--- config.mk ---
export PLATFORM = ihp-sg13g2
export DESIGN_NAME = dmem_port_arbiter_flat
export DESIGN_NICKNAME = d
export VERILOG_FILES = /design/src/rtl/dmem_pkg.sv /design/src/rtl/dmem_port_arbiter_if.sv /design/src/rtl/dmem_lane_align.sv /design/src/rtl/dmem_port_arbiter.sv /design/src/flat_wrapper.sv
export SDC_FILE = /design/constraint.sdc
export NUM_CORES = 1
export LEC_CHECK = 0
export CORE_UTILIZATION = 64
export DETAILED_ROUTE_END_ITERATION = 16
export DONT_BUFFER_PORTS = 1
export GPL_TIMING_DRIVEN = 0
export PLACE_DENSITY = 0.9
export SLEW_MARGIN = 0
export SYNTH_ARGS = -nofsm -noshare
export SYNTH_HDL_FRONTEND = slang
export SYNTH_HIERARCHICAL = 1
export SYNTH_SLANG_ARGS = --single-unit
--- constraint.sdc ---
create_clock -name clk_i -period 2.45 [get_ports clk_i]
set_clock_uncertainty 0.2 [all_clocks]
set_input_delay 0.1225 -clock clk_i [delete_from_list [all_inputs] [get_ports clk_i]]
set_output_delay 0.1225 -clock clk_i [all_outputs]
set_load 0.1 [all_outputs]
--- src/rtl/dmem_pkg.sv ---
// dmem_pkg: shared definitions for the data-memory port arbiter.
//   - access size encodings (SIZE_BYTE/HALF/WORD; the fourth code is illegal)
//   - requester port indices
//   - arbiter FSM state type
//   - gen_mask():     byte-lane write mask for a sized access
//   - load_extract(): lane select plus sign/zero extension of load data
package dmem_pkg;

   localparam logic [1:0] SIZE_BYTE = 2'd0;
   localparam logic [1:0] SIZE_HALF = 2'd1;
   localparam logic [1:0] SIZE_WORD = 2'd2;

   localparam logic PORT0 = 1'b0;
   localparam logic PORT1 = 1'b1;

   // StLockN means port N owns the memory until the lock is released.
   typedef enum logic [1:0] {
      StFree  = 2'd0,
      StLock0 = 2'd1,
      StLock1 = 2'd2
   } arb_state_e;

   function automatic logic [3:0] gen_mask(input logic [1:0] size, input logic [1:0] addr_lo);
      logic [3:0] mask;
      case (size)
         SIZE_BYTE: mask = 4'b0001 << addr_lo;
         SIZE_HALF: mask = addr_lo[1] ? 4'b1100 : 4'b0011;
         SIZE_WORD: mask = 4'b1111;
         default:   mask = 4'b0000;
      endcase
      return mask;
   endfunction

   function automatic logic [31:0] load_extract(input logic [31:0] word,
                                                input logic [1:0]  size,
                                                input logic [1:0]  addr_lo,
                                                input logic        is_unsigned);
      logic [31:0] shifted;
      logic [31:0] result;
      // Move the addressed lane down to bit 0; halves are aligned so this also works for them.
      shifted = word >> {addr_lo, 3'b000};
      case (size)
         SIZE_BYTE: result = is_unsigned ? {24'b0, shifted[7:0]}
                                         : {{24{shifted[7]}}, shifted[7:0]};
         SIZE_HALF: result = is_unsigned ? {16'b0, shifted[15:0]}
                                         : {{16{shifted[15]}}, shifted[15:0]};
         SIZE_WORD: result = word;
         default:   result = 32'b0;
      endcase
      return result;
   endfunction

endpackage

--- src/rtl/dmem_port_arbiter_if.sv ---
// dmem_port_arbiter_if: one requester's request/response bundle.
//   valid/ready        request handshake, transfer when both high
//   write              1 = store, 0 = load
//   addr               byte address
//   wdata              right-aligned store data
//   size               0 byte, 1 half, 2 word, 3 illegal
//   is_unsigned        zero-extend loads
//   lock               keep the grant for the next cycle
//   resp_valid         one-cycle response pulse
//   resp_rdata         load result (0 for stores and errors)
//   resp_error         misaligned, out-of-range or illegal size
// master = requester side, slave = arbiter side.
interface dmem_port_arbiter_if;
   logic        valid;
   logic        ready;
   logic        write;
   logic [31:0] addr;
   logic [31:0] wdata;
   logic [1:0]  size;
   logic        is_unsigned;
   logic        lock;
   logic        resp_valid;
   logic [31:0] resp_rdata;
   logic        resp_error;

   modport master (
      output valid, write, addr, wdata, size, is_unsigned, lock,
      input  ready, resp_valid, resp_rdata, resp_error
   );

   modport slave (
      input  valid, write, addr, wdata, size, is_unsigned, lock,
      output ready, resp_valid, resp_rdata, resp_error
   );
endinterface

--- src/rtl/dmem_lane_align.sv ---
// dmem_lane_align: combinational byte-lane handling for one memory access.
//   size_i, addr_lo_i   access size and byte offset within the word
//   wdata_i             right-aligned store data
//   rdata_i             raw memory word
//   unsigned_i          zero-extend loads
//   wdata_o             store data replicated across every lane it may land in
//   mask_o              byte-lane write mask
//   load_o              extracted and extended load value
module dmem_lane_align
   import dmem_pkg::*;
(
   input  logic [1:0]  size_i,
   input  logic [1:0]  addr_lo_i,
   input  logic [31:0] wdata_i,
   input  logic [31:0] rdata_i,
   input  logic        unsigned_i,
   output logic [31:0] wdata_o,
   output logic [3:0]  mask_o,
   output logic [31:0] load_o
);

   always_comb begin
      wdata_o = wdata_i;
      case (size_i)
         SIZE_BYTE: wdata_o = {4{wdata_i[7:0]}};
         SIZE_HALF: wdata_o = {2{wdata_i[15:0]}};
         default:   wdata_o = wdata_i;
      endcase
   end

   assign mask_o = gen_mask(size_i, addr_lo_i);
   assign load_o = load_extract(rdata_i, size_i, addr_lo_i, unsigned_i);

endmodule

--- src/rtl/dmem_port_arbiter.sv ---
// dmem_port_arbiter: shares a single-port word memory between two requesters.
//   clk_i, reset_i        clock, synchronous active-high reset
//   r0_if, r1_if          requester ports (0 = load/store unit, 1 = debug/loader)
//   mem_write_enable_o    memory write strobe
//   mem_address_o         word address
//   mem_write_data_o      lane-replicated store data
//   mem_write_mask_o      byte-lane mask
//   mem_read_data_i       combinational read data for mem_address_o
// Round-robin between valid requesters; a requester may hold the memory with
// lock for at most LOCK_MAX consecutive grants. Responses are registered and
// appear exactly one cycle after acceptance on the granted port only.
module dmem_port_arbiter
   import dmem_pkg::*;
#(
   parameter int unsigned ADDR_WIDTH = 10,
   parameter int unsigned LOCK_MAX   = 4
) (
   input  logic                  clk_i,
   input  logic                  reset_i,
   dmem_port_arbiter_if.slave    r0_if,
   dmem_port_arbiter_if.slave    r1_if,
   output logic                  mem_write_enable_o,
   output logic [ADDR_WIDTH-1:0] mem_address_o,
   output logic [31:0]           mem_write_data_o,
   output logic [3:0]            mem_write_mask_o,
   input  logic [31:0]           mem_read_data_i
);

   localparam logic [3:0] LockMax = 4'(LOCK_MAX);

   arb_state_e        state_q, state_d;
   logic              last_grant_q, last_grant_d;
   logic [3:0]        lock_cnt_q, lock_cnt_d;
   logic [3:0]        lock_cnt_inc;

   logic              gnt0, gnt1;
   logic              sel;
   logic              accept;
   logic              sel_write;
   logic [31:0]       sel_addr;
   logic [31:0]       sel_wdata;
   logic [1:0]        sel_size;
   logic              sel_unsigned;
   logic              sel_lock;
   logic              misaligned;
   logic              out_of_range;
   logic              req_error;

   logic [31:0]       align_wdata;
   logic [3:0]        align_mask;
   logic [31:0]       align_load;
   logic [31:0]       resp_data;

   logic [1:0]        resp_valid_q, resp_valid_d;
   logic [1:0][31:0]  resp_rdata_q, resp_rdata_d;
   logic [1:0]        resp_error_q, resp_error_d;

   // Grant: a lock owner keeps the grant even while idle so the idle cycle can release it.
   always_comb begin
      gnt0 = 1'b0;
      gnt1 = 1'b0;
      if (!reset_i) begin
         unique case (state_q)
            StLock0: gnt0 = 1'b1;
            StLock1: gnt1 = 1'b1;
            default: begin
               if (r0_if.valid && r1_if.valid) begin
                  gnt0 = last_grant_q;
                  gnt1 = !last_grant_q;
               end else begin
                  gnt0 = r0_if.valid;
                  gnt1 = r1_if.valid;
               end
            end
         endcase
      end
   end

   assign sel    = gnt1 ? PORT1 : PORT0;
   assign accept = (gnt0 && r0_if.valid) || (gnt1 && r1_if.valid);

   assign sel_write    = gnt1 ? r1_if.write       : r0_if.write;
   assign sel_addr     = gnt1 ? r1_if.addr        : r0_if.addr;
   assign sel_wdata    = gnt1 ? r1_if.wdata       : r0_if.wdata;
   assign sel_size     = gnt1 ? r1_if.size        : r0_if.size;
   assign sel_unsigned = gnt1 ? r1_if.is_unsigned : r0_if.is_unsigned;
   assign sel_lock     = gnt1 ? r1_if.lock        : r0_if.lock;

   always_comb begin
      misaligned = 1'b0;
      case (sel_size)
         SIZE_BYTE: misaligned = 1'b0;
         SIZE_HALF: misaligned = sel_addr[0];
         SIZE_WORD: misaligned = |sel_addr[1:0];
         default:   misaligned = 1'b1;
      endcase
   end

   assign out_of_range = |sel_addr[31:ADDR_WIDTH+2];
   assign req_error    = misaligned || out_of_range;

   dmem_lane_align u_lane_align (
      .size_i     (sel_size),
      .addr_lo_i  (sel_addr[1:0]),
      .wdata_i    (sel_wdata),
      .rdata_i    (mem_read_data_i),
      .unsigned_i (sel_unsigned),
      .wdata_o    (align_wdata),
      .mask_o     (align_mask),
      .load_o     (align_load)
   );

   assign mem_write_enable_o = accept && sel_write && !req_error;
   assign mem_address_o      = accept ? sel_addr[ADDR_WIDTH+1:2] : '0;
   assign mem_write_data_o   = mem_write_enable_o ? align_wdata : '0;
   assign mem_write_mask_o   = mem_write_enable_o ? align_mask : '0;

   // Arbiter FSM, lock counter and round-robin pointer.
   assign lock_cnt_inc = lock_cnt_q + 4'd1;

   always_comb begin
      state_d      = state_q;
      lock_cnt_d   = lock_cnt_q;
      last_grant_d = last_grant_q;
      if (accept) begin
         last_grant_d = sel;
         // Reaching LockMax on this grant releases immediately.
         if (sel_lock && (lock_cnt_inc < LockMax)) begin
            state_d    = gnt1 ? StLock1 : StLock0;
            lock_cnt_d = lock_cnt_inc;
         end else begin
            state_d    = StFree;
            lock_cnt_d = 4'd0;
         end
      end else if (state_q != StFree) begin
         // Owner dropped valid while holding the lock.
         state_d    = StFree;
         lock_cnt_d = 4'd0;
      end
   end

   assign resp_data = (sel_write || req_error) ? 32'b0 : align_load;

   always_comb begin
      resp_valid_d = '0;
      resp_rdata_d = '0;
      resp_error_d = '0;
      if (accept) begin
         resp_valid_d[sel] = 1'b1;
         resp_rdata_d[sel] = resp_data;
         resp_error_d[sel] = req_error;
      end
   end

   always_ff @(posedge clk_i) begin
      if (reset_i) begin
         state_q      <= StFree;
         lock_cnt_q   <= 4'd0;
         last_grant_q <= PORT1;
         resp_valid_q <= '0;
         resp_rdata_q <= '0;
         resp_error_q <= '0;
      end else begin
         state_q      <= state_d;
         lock_cnt_q   <= lock_cnt_d;
         last_grant_q <= last_grant_d;
         resp_valid_q <= resp_valid_d;
         resp_rdata_q <= resp_rdata_d;
         resp_error_q <= resp_error_d;
      end
   end

   assign r0_if.ready      = gnt0;
   assign r1_if.ready      = gnt1;
   assign r0_if.resp_valid = resp_valid_q[0];
   assign r1_if.resp_valid = resp_valid_q[1];
   assign r0_if.resp_rdata = resp_rdata_q[0];
   assign r1_if.resp_rdata = resp_rdata_q[1];
   assign r0_if.resp_error = resp_error_q[0];
   assign r1_if.resp_error = resp_error_q[1];

endmodule

--- src/flat_wrapper.sv ---
// flat-port wrapper written by rule: the top's interface ports become plain ports
module dmem_port_arbiter_flat import dmem_pkg::*;
#(
   parameter int unsigned ADDR_WIDTH = 10,
   parameter int unsigned LOCK_MAX   = 4
)
  (clk_i, reset_i, mem_write_enable_o, mem_address_o, mem_write_data_o, mem_write_mask_o, mem_read_data_i, r0_if_valid, r0_if_write, r0_if_addr, r0_if_wdata, r0_if_size, r0_if_is_unsigned, r0_if_lock, r0_if_ready, r0_if_resp_valid, r0_if_resp_rdata, r0_if_resp_error, r1_if_valid, r1_if_write, r1_if_addr, r1_if_wdata, r1_if_size, r1_if_is_unsigned, r1_if_lock, r1_if_ready, r1_if_resp_valid, r1_if_resp_rdata, r1_if_resp_error);
  dmem_port_arbiter_if r0_if_i ();
  dmem_port_arbiter_if r1_if_i ();
  input  logic clk_i;
  input  logic reset_i;
  output logic mem_write_enable_o;
  output logic [ADDR_WIDTH-1:0] mem_address_o;
  output logic [31:0] mem_write_data_o;
  output logic [3:0] mem_write_mask_o;
  input  logic [31:0] mem_read_data_i;
  input wire logic [$bits(r0_if_i.valid)-1:0] r0_if_valid;
  input wire logic [$bits(r0_if_i.write)-1:0] r0_if_write;
  input wire logic [$bits(r0_if_i.addr)-1:0] r0_if_addr;
  input wire logic [$bits(r0_if_i.wdata)-1:0] r0_if_wdata;
  input wire logic [$bits(r0_if_i.size)-1:0] r0_if_size;
  input wire logic [$bits(r0_if_i.is_unsigned)-1:0] r0_if_is_unsigned;
  input wire logic [$bits(r0_if_i.lock)-1:0] r0_if_lock;
  output wire logic [$bits(r0_if_i.ready)-1:0] r0_if_ready;
  output wire logic [$bits(r0_if_i.resp_valid)-1:0] r0_if_resp_valid;
  output wire logic [$bits(r0_if_i.resp_rdata)-1:0] r0_if_resp_rdata;
  output wire logic [$bits(r0_if_i.resp_error)-1:0] r0_if_resp_error;
  input wire logic [$bits(r1_if_i.valid)-1:0] r1_if_valid;
  input wire logic [$bits(r1_if_i.write)-1:0] r1_if_write;
  input wire logic [$bits(r1_if_i.addr)-1:0] r1_if_addr;
  input wire logic [$bits(r1_if_i.wdata)-1:0] r1_if_wdata;
  input wire logic [$bits(r1_if_i.size)-1:0] r1_if_size;
  input wire logic [$bits(r1_if_i.is_unsigned)-1:0] r1_if_is_unsigned;
  input wire logic [$bits(r1_if_i.lock)-1:0] r1_if_lock;
  output wire logic [$bits(r1_if_i.ready)-1:0] r1_if_ready;
  output wire logic [$bits(r1_if_i.resp_valid)-1:0] r1_if_resp_valid;
  output wire logic [$bits(r1_if_i.resp_rdata)-1:0] r1_if_resp_rdata;
  output wire logic [$bits(r1_if_i.resp_error)-1:0] r1_if_resp_error;
  assign r0_if_i.valid = r0_if_valid;
  assign r0_if_i.write = r0_if_write;
  assign r0_if_i.addr = r0_if_addr;
  assign r0_if_i.wdata = r0_if_wdata;
  assign r0_if_i.size = r0_if_size;
  assign r0_if_i.is_unsigned = r0_if_is_unsigned;
  assign r0_if_i.lock = r0_if_lock;
  assign r0_if_ready = r0_if_i.ready;
  assign r0_if_resp_valid = r0_if_i.resp_valid;
  assign r0_if_resp_rdata = r0_if_i.resp_rdata;
  assign r0_if_resp_error = r0_if_i.resp_error;
  assign r1_if_i.valid = r1_if_valid;
  assign r1_if_i.write = r1_if_write;
  assign r1_if_i.addr = r1_if_addr;
  assign r1_if_i.wdata = r1_if_wdata;
  assign r1_if_i.size = r1_if_size;
  assign r1_if_i.is_unsigned = r1_if_is_unsigned;
  assign r1_if_i.lock = r1_if_lock;
  assign r1_if_ready = r1_if_i.ready;
  assign r1_if_resp_valid = r1_if_i.resp_valid;
  assign r1_if_resp_rdata = r1_if_i.resp_rdata;
  assign r1_if_resp_error = r1_if_i.resp_error;
  dmem_port_arbiter #(.ADDR_WIDTH(ADDR_WIDTH), .LOCK_MAX(LOCK_MAX)) u_core (.clk_i(clk_i), .reset_i(reset_i), .r0_if(r0_if_i), .r1_if(r1_if_i), .mem_write_enable_o(mem_write_enable_o), .mem_address_o(mem_address_o), .mem_write_data_o(mem_write_data_o), .mem_write_mask_o(mem_write_mask_o), .mem_read_data_i(mem_read_data_i));
endmodule
After elaboration in Yosys (flattened, before gate mapping)
Index checks and enable logic that the tools add are counted.
{"block": "word_totals", "memories": 0, "reg_bits": 75, "ram_bits": 0, "latchBits": 0, "mem_bits_ro": 0, "out_inout_bits": 117}
{"block": "classes", "mux": 35, "addsub": 1, "reduce_logical": 18, "n_div": 0, "mul": 0, "n_bitwise": 3, "n_shift": 2, "n_lt_le_gt_ge": 3, "eq_ne": 4}
{"op": "two-way mux 32 bit", "count": 7}
{"op": "case mux 32 bit (3 select lines)", "count": 1}
{"op": "AND 64 bit", "count": 1}
{"op": "case mux 32 bit (2 select lines)", "count": 1}
{"op": "demux 32 bit (select 1 bit)", "count": 1}
{"op": ">> shifter 32 x 5 -> 16 bit", "count": 1}
{"op": "two-way mux 4 bit", "count": 5}
{"op": "OR reduction 20 bit", "count": 1}
{"op": "case mux 4 bit (3 select lines)", "count": 1}
{"op": "two-way mux 10 bit", "count": 1}
{"op": "two-way mux 2 bit", "count": 5}
{"op": "two-way mux 1 bit", "count": 9}
{"op": "logical AND 1 bit", "count": 7}
{"op": "adder 4 x 1 -> 4 bit (second input constant)", "count": 1}
{"op": "== test 2 x 1 -> 1 bit (second input constant)", "count": 2}
{"op": "== test 2 bit (second input constant)", "count": 2}
{"op": "< comparator 4 x 3 -> 1 bit (second input constant)", "count": 1}
{"op": "case mux 1 bit (2 select lines)", "count": 2}
{"op": "nonzero test 2 bit", "count": 2}
{"op": "OR reduction 2 bit", "count": 2}
{"op": "<< shifter 1 x 2 -> 4 bit (first input constant)", "count": 1}
{"op": "logical OR 1 bit", "count": 3}
{"op": "case mux 1 bit (3 select lines)", "count": 1}
{"op": "AND 2 bit", "count": 1}
{"op": "6 further kinds", "count": 7}

Longest topological paths before layout
Gate-level depths: netlist of run 1.
{"block": "depth", "depth_word": 11, "mapped_depth": 13, "ltp_nobuf": 10}

Hierarchy
The synthesis of run 1 kept the hierarchy.
{"module": "dmem_port_arbiter", "area_each_um2": 6918.2, "seq_area_each_um2": 3576.2, "instances": 1, "cells_each": 385}
{"module": "dmem_lane_align", "area_each_um2": 1980.7, "seq_area_each_um2": 0.0, "instances": 1, "cells_each": 188}

Least setup slack after synthesis of run 1
No wires, ideal clock.
{"block": "synth_path", "path_kind": "register -> output", "start": "register u_core.state_q[1]", "end": "output port mem_write_data_o[14]", "t_arrival_ns": 2.022, "path_stages_with_launch": 11, "n_path_buf": 3, "slack_ns": 0.105, "cell_sequence": "dfrbpq_1 -> nand2b_1 -> nand4_1 -> nand2_2 -> buf_2 -> mux2_1 -> buf_1 -> nor2_1 -> buf_1 -> mux2_1 -> and3_1"}
{"item": "start, declared", "line_no": "dmem_port_arbiter.sv:31", "source": "arb_state_e state_q, state_d;"}
{"item": "start signal, assigned", "line_no": "dmem_port_arbiter.sv:157", "source": "state_q <= StFree;"}
{"item": "start signal, assigned", "line_no": "dmem_port_arbiter.sv:164", "source": "state_q <= state_d;"}
{"item": "== test 2 bit or == test 2 x 1 -> 1 bit (tied branches)", "line_no": "dmem_port_arbiter.sv:63", "source": "unique case (state_q)"}
{"item": "case mux 1 bit (2 select lines) (*)", "line_no": "dmem_port_arbiter.sv:63"}
{"item": "two-way mux 1 bit (*)", "line_no": "dmem_port_arbiter.sv:62", "source": "if (!reset_i) begin"}
{"item": "named net r1_if_ready", "line_no": "flat_wrapper.sv:35", "source": "output wire logic [$bits(r1_if_i.ready)-1:0] r1_if_ready;"}
{"item": "two-way mux 2 bit (*)", "line_no": "dmem_port_arbiter.sv:85", "source": "assign sel_size = gnt1 ? r1_if.size : r0_if.size;"}
{"item": "named net u_core.sel_size[0]", "line_no": "dmem_port_arbiter.sv:42", "source": "logic [1:0] sel_size;"}
{"item": "== test 2 x 1 -> 1 bit or logical NOT 2 bit (tied branches)", "line_no": "dmem_lane_align.sv:24", "source": "case (size_i)"}
{"item": "case mux 32 bit (2 select lines) (*)", "line_no": "dmem_lane_align.sv:24"}
{"item": "named net u_core.align_wdata[14]", "line_no": "dmem_port_arbiter.sv:49", "source": "logic [31:0] align_wdata;"}
{"item": "two-way mux 32 bit (*)", "line_no": "dmem_port_arbiter.sv:115", "source": "assign mem_write_data_o = mem_write_enable_o ? align_wdata : '0;"}
{"item": "end, declared", "line_no": "flat_wrapper.sv:14", "source": "output logic [31:0] mem_write_data_o;"}
The timed path passes the listed nets; every way through them passes the cells marked *.

Worst setup path after layout of run 1
{"block": "layout_path", "start": "register u_core.state_q[1]", "end": "register u_core.resp_rdata_q (netlist bit u_core/r0_if.resp_rdata[26])"}
{"item": "== test 2 bit or == test 2 x 1 -> 1 bit (tied branches)", "line_no": "dmem_port_arbiter.sv:63"}
{"item": "case mux 1 bit (2 select lines) (*)", "line_no": "dmem_port_arbiter.sv:63"}
{"item": "two-way mux 1 bit (*)", "line_no": "dmem_port_arbiter.sv:62"}
{"item": "named net r1_if_ready", "line_no": "flat_wrapper.sv:35"}
{"item": "two-way mux 32 bit (*)", "line_no": "dmem_port_arbiter.sv:83", "source": "assign sel_addr = gnt1 ? r1_if.addr : r0_if.addr;"}
{"item": "named net u_core.sel_addr[0]", "line_no": "dmem_port_arbiter.sv:40", "source": "logic [31:0] sel_addr;"}
{"item": ">> shifter 32 x 5 -> 16 bit (*)", "line_no": "dmem_pkg.sv:41", "source": "shifted = word >> {addr_lo, 3'b000};"}
{"item": "two-way mux 32 bit (on tied branches)", "line_no": "dmem_pkg.sv:45, dmem_pkg.sv:43"}
{"item": "case mux 32 bit (3 select lines) (*)", "line_no": "dmem_pkg.sv:42", "source": "case (size)"}
{"item": "named net u_core.align_load[26]", "line_no": "dmem_port_arbiter.sv:51", "source": "logic [31:0] align_load;"}
{"item": "two-way mux 32 bit (*)", "line_no": "dmem_port_arbiter.sv:142", "source": "assign resp_data = (sel_write || req_error) ? 32'b0 : align_load;"}
{"item": "AND 64 bit (no source line) (*)"}
{"item": "end signal, assigned", "line_no": "dmem_port_arbiter.sv:168", "source": "resp_rdata_q <= resp_rdata_d;"}
{"item": "end, declared", "line_no": "dmem_port_arbiter.sv:55", "source": "logic [1:0][31:0] resp_rdata_q, resp_rdata_d;"}
Marked as above.
A chain may end at the register's enable or synchronous reset.

==> results.yml, run 1 <==
status:
  outcome: "finished with violations"
  violations: "fanout limit, setup timing"
clock_tree:
  clock_latency_ns: 0.34
  path_clk_slew_ns: 0.04
  cts_buffers: 17
  cts_tree: "built"
  clockBufferDepth: 2
  clkSinkCount: 73
  cts_root_buffer: "buf_4"
  htree_num_levels: 4
sta:
  slew_headroom: 0.564
  fmaxAchievable_ghz: 0.385
  setup_violations: 81
  layout_setup_ws_ns: -0.151
  maxSlewViolCount: 0
  timing.final.crit_share: 1.06
  hold_slack_ns: 0.0179
  max_slew.worst_pin.slew_ns: 1.09
  fanout_violations: 1
  final.min_clock_period_ns: 2.60
  setup_tns_ns: -4.90
  rsz0062_at_grt: "yes"
  hold_viol_final: 0
critical_path:
  critPathKind: "flop to flop"
  end_kind: "flop"
  required_ns: 2.45
  crit_fanout: 8
  rrSetupSlack_ns: -0.15
  worstPathArrival_ns: 2.60
  startpoint_type: "flop"
floorplan:
  die_w_um: 153
  rows: 30
  initial_core_util: 0.667
  n_tap_cell: 0
  fp.coreArea_um2: 13300
  io_pins: 291
  die_area_um2: 23400
  die_y_um: 153
placement:
  port_buffers: 0
  place_ws_ns: -0.973
  place_hpwl_mm: 21.0
  postPlaceCellArea_um2: 9730
  place.gp.congestion: 0.745
routing:
  wl_mm: 40.2
  vias: 6767
  viasPerCell: 8.06
  wire_per_inst_um: 47.8
  drt_pass1_iterations: 6
  drt_iter0_drc: 1019
  drt.antenna.violating_nets: 0
  drcViolationCount: 0
synthesis:
  yosys-top-cells-area: "dfrbpq_1, mux2_1, nand2_1"
  synthCells: 573
  ys_ff_latch: 73
  syn_avg_cell_area_um2: 15.5
  synth_warnings: 5
  synth_ff_type: "dfrbpq_1"
  synth_top_area_frac: 0.402
  yosys.area.top_type: "dfrbpq_1"
  yosysSeqAreaShare: 0.402
  synth_area_um2: 8900
  synth.distinct_cells: 32
  synthMostInstantiatedCell: "dfrbpq_1"
  synth_common_cells: "dfrbpq_1, nand2_1, mux2_1"
power_and_ir_drop:
  peakVddDrop_uv: 5370
  power_density_nw_per_um2: 259
  power.leakage_nw: 194
hold_path:
  hold_class: "input pin to flop"
final_layout:
  drive_gt1_frac: 0.230
  design_area_um2: 12700
  utilization: 0.951
  diodes: 0
  fillers: 221
  area_growth_pct: 42.6
  finish.net_count: 1009
grt:
  grt_max_degree: 17
  grt.total_usage: 0.187
  overflow: 0
  grt_pass1_vias: 5574
  antenna_found_initial: 0
  grt_pass1_wl_mm: 47.4
run:
  cap_viol_max_count: 0
cells in the final DEF, fill, tap and decap left out, types with 5 or more instances in the layout:
cell type,Yosys,final
nor3_1,37,16
and3_1,37,9
mux2_1,64,58
inv_1,15,22
buf_16,0,8
nand2_1,72,55
dfrbpq_1,73,70
nor4_2,4,5
a21o_1,21,21
nor2_1,13,13
nand2_2,1,18
nand2b_1,13,11
nor2b_1,17,10
and3_2,0,28
a21oi_2,1,9
buf_1,37,93
a21oi_1,22,14
buf_4,3,12
dlygate4sd3_1,0,62
o21ai_1,30,30
nor4_1,9,8
nor2b_2,2,9
a22oi_1,18,18
mux2_2,0,6
nand3_1,13,13
buf_2,8,26
and2_1,42,41
buf_8,7,42
tiehi,1,73
nor3_2,0,21
routing by layer:
metal	up-vias	global-route usage	routed length, um
Metal1	2499	-	-
Metal2	3157	0.493	16400
Metal5	-	0	432
Metal3	1022	0.249	14900
Metal4	89	0.0421	8400
final timing paths:
| check | cells past startpoint | to | startpoint |
|---|---|---|---|
| max reg2reg | 17 | u_core/r0_if.resp_rdata[26]$_SDFF_PP0_ | u_core/state_q[1]$_SDFFE_PP0P_ |
| max | 17 | u_core/r0_if.resp_rdata[26]$_SDFF_PP0_ | u_core/state_q[1]$_SDFFE_PP0P_ |
| min | 4 | u_core/r1_if.resp_rdata[2]$_SDFF_PP0_ | mem_read_data_i[26] |
| min reg2reg | 1 | u_core/state_q[0]$_SDFFE_PP0P_ | u_core/lock_cnt_q[0]$_SDFFE_PP0P_ |
report_power, final:
| part | internal [mW] | switching, mW |
|---|---|---|
| clock | 0.502 | 0.398 |
| combinational | 0.337 | 0.410 |
| sequential | 1.62 | 0.0191 |
| total | 2.46 | 0.827 |
area by class of cell:
class                           count  area (um^2)  share of cell area
Clock inverter                      7         38.1             0.00300
Multi-Input combinational cell    428         5000               0.394
Inverter                           16         88.9             0.00701
Sequential cell                    73         3580               0.282
Tie cell                           73          530              0.0418
Buffer                             50          666              0.0525
Clock buffer                       17          392              0.0309
Timing Repair Buffer              176         2390               0.189
worst max-delay path, cell delays in order (launching register included):
cell and delay, ns:
dfrbpq_2 0.20, nand2b_2 0.11, nand4_1 0.17, buf_2 0.12
nand2_2 0.05, buf_8 0.09, buf_16 0.09, mux2_1 0.15
buf_8 0.11, buf_16 0.07, nor2b_2 0.14, buf_8 0.10
a221oi_1 0.09, nor4_2 0.25, buf_2 0.18, a21o_1 0.13
nand2_2 0.07, nor3_2 0.14
through the flow:
stage          cells  power (mW)
6_report         840        3.29
4_1_cts          820        3.03
3_5_place_dp     688        2.11
3_3_place_gp     645        2.07
5_1_grt          840        3.34
2_1_floorplan    645        2.01
repair_timing:
item	4_1_cts	5_1_grt
hold buffers	62	2
setup buffers	49	40
resized for setup	83	128
pin swaps	10	37
endpoints found under the hold margin	72	4
endpoints found under the setup margin	101	109
cell families after synthesis:
| family | synth area share |
|---|---|
| buffers and inverters | 0.0718 |
| muxes | 0.130 |
| AOI/OAI and AO/OA | 0.111 |
| other | 0.000816 |
| and+or+nand+nor | 0.284 |
| DFF | 0.402 |
flip-flops by register name (all words and copies together) (netlist names):
| signal | count |
|---|---|
| u_core/r0_if.resp_rdata | 32 |
| u_core/r1_if.resp_rdata | 32 |
| u_core/lock_cnt_q | 2 |
| u_core/resp_error_q | 2 |
| u_core/resp_valid_q | 2 |
| u_core/state_q | 2 |
| u_core/last_grant_q | 1 |
No activity file was read; power rests on OpenSTA's default activity.
==> inputs of run 2 (changes only) <==
Settings changed: ABC_AREA set to 1, PLACE_DENSITY 0.9 to 0.89.
==> results.yml, run 2 <==
routing:
  wl_mm: 31.2
  drt_iter0_drc: 583
  drt.antenna.violating_nets: 0
  viasPerCell: 6.46
  wire_per_inst_um: 34.7
  vias: 5802
  drcViolationCount: 0
  drt_pass1_iterations: 5
grt:
  grt_pass1_vias: 5138
  grt_pass1_wl_mm: 41.6
  antenna_found_initial: 0
  grt.total_usage: 0.157
  grt_max_degree: 17
  overflow: 0
synthesis:
  yosys-top-cells-area: "dfrbpq_1, nor3_2, nand2_1"
  yosys.area.top_type: "dfrbpq_1"
  synth_comb_area_leader: "simple AND/OR/NAND/NOR gates"
  synthCells: 647
  synth-xor-area-share: 0.00154
  ys_ff_latch: 73
  synthMostInstantiatedCell: "nand2_1"
  synth_common_cells: "nand2_1, inv_1, dfrbpq_1"
  synth_warnings: 5
  synth.distinct_cells: 28
  synth_compound_area_frac: 0.0504
  syn_avg_cell_area_um2: 14.6
  synth_mux_area_frac: 0.0790
  yosysSeqAreaShare: 0.380
  synth_area_um2: 9420
  synth-simple-area-share: 0.346
  synth_top_area_frac: 0.380
  synth_ff_type: "dfrbpq_1"
placement:
  postPlaceCellArea_um2: 10200
  port_buffers: 0
  place.gp.congestion: 0.749
  place_hpwl_mm: 21.4
  place_ws_ns: -0.864
sta:
  final.min_clock_period_ns: 2.57
  hold_viol_final: 2
  timing.final.crit_share: 1.05
  slew_headroom: 0.565
  layout_setup_ws_ns: -0.120
  setup_violations: 29
  fanout_violations: 1
  fmaxAchievable_ghz: 0.389
  maxSlewViolCount: 0
  max_slew.worst_pin.slew_ns: 1.09
  rsz0062_at_grt: "yes"
  hold_slack_ns: -0.0372
final_layout:
  final_cell_mix: "buf_1, nand2_1, inv_1, tiehi, dfrbpq_1"
  multi_input_area_um2: 4700
  drive_gt1_frac: 0.244
  layout_commonest_cell: "buf_1"
  finish.net_count: 1067
  seq_area_um2: 3580
  design_area_um2: 12900
  utilization: 0.913
  diodes: 0
  fillers: 349
  area_growth_pct: 37.4
floorplan:
  io_pins: 291
  rows: 31
  n_tap_cell: 0
  initial_core_util: 0.665
  fp.coreArea_um2: 14200
  die_w_um: 156
  die_area_um2: 24400
  die_y_um: 156
power_and_ir_drop:
  switching_power_mw: 0.716
  clkPwrFrac: 0.264
  power.leakage_nw: 220
  pwr-share-seq: 0.517
  peakVddDrop_uv: 11000
  power.share.combinational: 0.220
  finalPower_mw: 3.16
  cell_internal_pwr_mw: 2.44
  switching_share: 0.227
  power_density_nw_per_um2: 244
critical_path:
  critPathKind: "flop to output pin"
  crit_fanout: 7
  worstPathArrival_ns: 2.25
  end_kind: "output pin"
  r2r_cells: 20
  required_ns: 2.13
  startpoint_type: "flop"
hold_path:
  hold_class: "input pin to flop"
  whs_path_depth: 6
clock_tree:
  cts_buffers: 17
  path_clk_slew_ns: 0.04
  clock_latency_ns: 0.33
  cts_tree: "built"
  clockBufferDepth: 2
  cts_root_buffer: "buf_4"
  clkSinkCount: 73
  htree_num_levels: 4
status:
  outcome: "finished with violations"
  violations: "hold timing, fanout limit, setup timing"
run:
  cap_viol_max_count: 0
==> run 2: cell count changes after synthesis, moves of 21 or more <==
cell / delta
nand2_1: +45
and2_1: -40
nor3_2: +60
a21o_1: -21
nor2b_1: +23
nand3_1: +29
mux2_1: -23
nor2_1: +36
nor3_1: -22
and3_1: -37
inv_1: +70
==> run 2: repair_timing <==
action / 4_1_cts / 5_1_grt
hold buffers: 44 / 1
resized for setup: 123 / 48
setup buffers: 34 / 46
hold endpoints to repair: 72 / 1
pin swaps: 11 / 13
endpoints found under the setup margin: 106 / 92
==> run 2: area by class of cell <==
type,count,area share
buffer,47,0.0757
clock inverter,7,0.00294
sequential,73,0.277
clock buffer,17,0.0303
multi-input combinational,433,0.363
timing repair buffer,157,0.165
tie,73,0.0409
inverter,91,0.0453
==> run 2: path summary, 6_finish.rpt <==
path / from / to / slack, ns
worst min register to register: u_core/lock_cnt_q[0]$_SDFFE_PP0P_ / u_core/lock_cnt_q[0]$_SDFFE_PP0P_ / 0.17
worst max-delay path: u_core/last_grant_q$_SDFFE_PP1P_ / mem_write_data_o[25] / -0.12
worst max register to register: u_core/state_q[0]$_SDFFE_PP0P_ / u_core/r0_if.resp_rdata[5]$_SDFF_PP0_ / 0.03
worst min-delay path: mem_read_data_i[28] / u_core/r0_if.resp_rdata[4]$_SDFF_PP0_ / -0.04
==> run 2: worst max-delay path, stage by stage, from the launching register on <==
cell and delay (ns):
dfrbpq_1 0.18, inv_2 0.04, nand2_2 0.07, nand3_1 0.08
nand2_2 0.08, buf_8 0.10, buf_1 0.08, o21ai_1 0.25
buf_1 0.16, nand2_2 0.08, inv_4 0.04, buf_8 0.07
buf_1 0.10, buf_8 0.09, nand2_1 0.05, nand3_1 0.06
nor2b_2 0.39
==> run 2: metal layers <==
layer / share of wire / routed length, um / vias up / global-route usage
Metal3: 0.38 / 11900 / 529 / 0.206
Metal5: 0.0045 / 141 / - / 0.000590
Metal2: 0.49 / 15300 / 2720 / 0.428
Metal4: 0.12 / 3840 / 26 / 0.0190
Metal1: - / - / 2527 / -
==> run 2: metrics by stage <==
stage          TNS [ns]  std cells  hold slack, ns
2_1_floorplan         0        719         -0.0216
6_report          -1.13        898         -0.0372
3_5_place_dp     -33.69        757         -0.0135
4_1_cts          -0.131        858         0.00991
3_3_place_gp     -0.794        719         -0.0162
5_1_grt           -7.35        898          0.0143
==> run 2: cells by family after synthesis <==
family | after synthesis
AO/OA/AOI/OAI | 49
XOR/XNOR | 1
buffers and inverters | 140
flip-flops | 73
multiplexers | 41
other | 1
AND/OR/NAND/NOR | 342
==> run 2: power groups by stage <==
stage	clock network (mW)	logic, mW	registers [mW]
after floorplan	0	0.383	1.65
after global placement	0	0.436	1.65
after detailed placement	0	0.468	1.65
after CTS	0.822	0.608	1.63
after global routing	0.896	0.735	1.63
final	0.832	0.694	1.63
==> inputs of run 3 (changes only) <==
Settings changed: CAP_MARGIN set to 15, REMOVE_ABC_BUFFERS set to 1.
==> results.yml, run 3 (synthesis gave the netlist of run 2 again) <==
placement:
  port_buffers: 0
  place_hpwl_mm: 21.0
  place_ws_ns: -1.07
  place.gp.congestion: 0.749
hold_path:
  hp-start: "mem_read_data_i[19]"
  hold_class: "input pin to flop"
  hold-path-endpoint: "u_core/r1_if.resp_rdata[3]$_SDFF_PP0_"
  whs_path_depth: 6
final_layout:
  final_cell_mix: "nand2_1, inv_1, buf_1, tiehi, dfrbpq_1"
  drive_gt1_frac: 0.242
  area_growth_pct: 26.7
  diodes: 0
  finish.net_count: 1022
  layout_commonest_cell: "nand2_1"
routing:
  wl_metal3_mm: 11.6
  drt_iter0_drc: 540
  viasPerCell: 6.43
  wire_per_inst_um: 34.5
  drt.antenna.violating_nets: 0
  drt_pass1_iterations: 4
  dr_wl_metal4_mm: 3.50
  drcViolationCount: 0
  metal2Wirelength_mm: 14.2
  vias: 5483
  wl_mm: 29.4
power_and_ir_drop:
  power_density_nw_per_um2: 259
  power.leakage_nw: 249
  switching_share: 0.224
  switching_power_mw: 0.694
  power.share.combinational: 0.204
  finalPower_mw: 3.09
  peakVddDrop_uv: 4750
  pwr-share-seq: 0.528
  cell_internal_pwr_mw: 2.40
  clkPwrFrac: 0.269
floorplan:
  initial_core_util: 0.665
  rows: 31
  n_tap_cell: 0
  die_area_um2: 24400
  die_y_um: 156
  fp.coreArea_um2: 14200
  io_pins: 291
  die_w_um: 156
critical_path:
  end_kind: "output pin"
  reg2reg_from: "u_core/state_q[1]$_SDFFE_PP0P_"
  r2r_cells: 18
  startpoint_type: "flop"
  r2r-end: "u_core/r1_if.resp_rdata[9]$_SDFF_PP0_"
  rrSetupSlack_ns: 0.11
  crit_fanout: 8
  worstPathArrival_ns: 2.19
  required_ns: 2.13
  critPathKind: "flop to output pin"
sta:
  fanout_violations: 1
  slew_headroom: 0.581
  hold_viol_final: 2
  hold_slack_ns: -0.0215
  maxSlewViolCount: 0
  rsz0062_at_grt: "yes"
  layout_setup_ws_ns: -0.0634
  final.min_clock_period_ns: 2.51
  max_slew.worst_pin.slew_ns: 1.05
  setup_violations: 23
  timing.final.crit_share: 1.03
  fmaxAchievable_ghz: 0.398
grt:
  overflow: 0
  grt_pass1_wl_mm: 40.6
  grt_pass1_vias: 5063
  antenna_found_initial: 0
  grt.total_usage: 0.156
  grt_max_degree: 17
status:
  violations: "hold timing, fanout limit, setup timing"
  outcome: "finished with violations"
clock_tree:
  path_clk_slew_ns: 0.04
  clkSinkCount: 73
  cts_tree: "built"
  clockBufferDepth: 2
  cts_root_buffer: "buf_4"
  clock_latency_ns: 0.33
  cts_buffers: 17
  htree_num_levels: 4
run:
  cap_viol_max_count: 0
## run 3: layout make-up
cell class / instances / area (um^2)
Fill cell: 482 / 2240
Tie cell: 73 / 530
Multi-Input combinational cell: 433 / 4690
Clock buffer: 17 / 392
Timing Repair Buffer: 159 / 2120
Inverter: 91 / 588
Sequential cell: 73 / 3580
Clock inverter: 7 / 38.1
## run 3: metrics by stage
step / area, um^2 / hold slack, ns / instances / TNS (ns) / utilization
floorplan: 9120 / -0.0216 / 670 / -173.52 / -
global placement: 9120 / -0.0158 / 670 / -261.46 / 0.643
detailed placement: 9590 / -0.0126 / 734 / -75.53 / 0.676
CTS: 11600 / 0.00233 / 835 / -0.00562 / 0.817
global route: 11900 / 0.00887 / 853 / -5.87 / 0.842
finish: 11900 / -0.0215 / 853 / -0.416 / 0.842
## run 3: critical path, cell delays in order, from the launching register on
cell	delay [ns]
dfrbpq_2	0.21
inv_4	0.04
nand2_2	0.04
nand3_1	0.13
nand2_2	0.07
buf_8	0.09
buf_16	0.08
nand2b_1	0.10
nand2_2	0.08
inv_4	0.06
buf_16	0.08
nor2_2	0.08
buf_8	0.10
buf_4	0.11
nand2_1	0.08
o21ai_1	0.07
nor2b_2	0.44
## run 3: worst max-delay path by stage
| stage | from | end | slack [ns] | depth (start not counted) |
|---|---|---|---|---|
| 4_1_cts | u_core/last_grant_q$_SDFFE_PP1P_ | mem_address_o[9] | -0.006 | 9 |
| 6_report | u_core/state_q[0]$_SDFFE_PP0P_ | mem_write_data_o[14] | -0.06 | 16 |
| 3_3_place_gp | u_core/last_grant_q$_SDFFE_PP1P_ | mem_write_data_o[14] | -2.60 | 11 |
| 5_1_grt | u_core/state_q[1]$_SDFFE_PP0P_ | mem_write_data_o[20] | -0.17 | 17 |
| 3_5_place_dp | u_core/state_q[0]$_SDFFE_PP0P_ | mem_write_data_o[14] | -1.07 | 19 |
| 2_1_floorplan | u_core/state_q[0]$_SDFFE_PP0P_ | mem_write_data_o[0] | -1.70 | 11 |
## run 3: timing repair
| action | 4_1_cts | 5_1_grt |
|---|---|---|
| resized for setup | 115 | 43 |
| setup buffers | 40 | 24 |
| gates cloned | 0 | 0 |
| hold buffers | 40 | 0 |
| endpoints found under the hold margin | 73 | 0 |
| endpoints found under the setup margin | 113 | 103 |
| pin swaps | 9 | 17 |
## run 3: metal layers
metal,vias to the layer above,GRT usage,part of all wire
Metal1,2443,-,-
Metal2,2537,0.411,0.48
Metal3,490,0.213,0.40
Metal4,13,0.0228,0.12
Metal5,-,0,0.0021
## run 3: power by group through the flow
| stage | Sequential (mW) | Combinational [mW] | Clock [mW] |
|---|---|---|---|
| after floorplan | 1.65 | 0.345 | 0 |
| after global placement | 1.65 | 0.399 | 0 |
| after detailed placement | 1.65 | 0.436 | 0 |
| after CTS | 1.63 | 0.567 | 0.825 |
| after global routing | 1.63 | 0.671 | 0.888 |
| final | 1.63 | 0.630 | 0.831 |
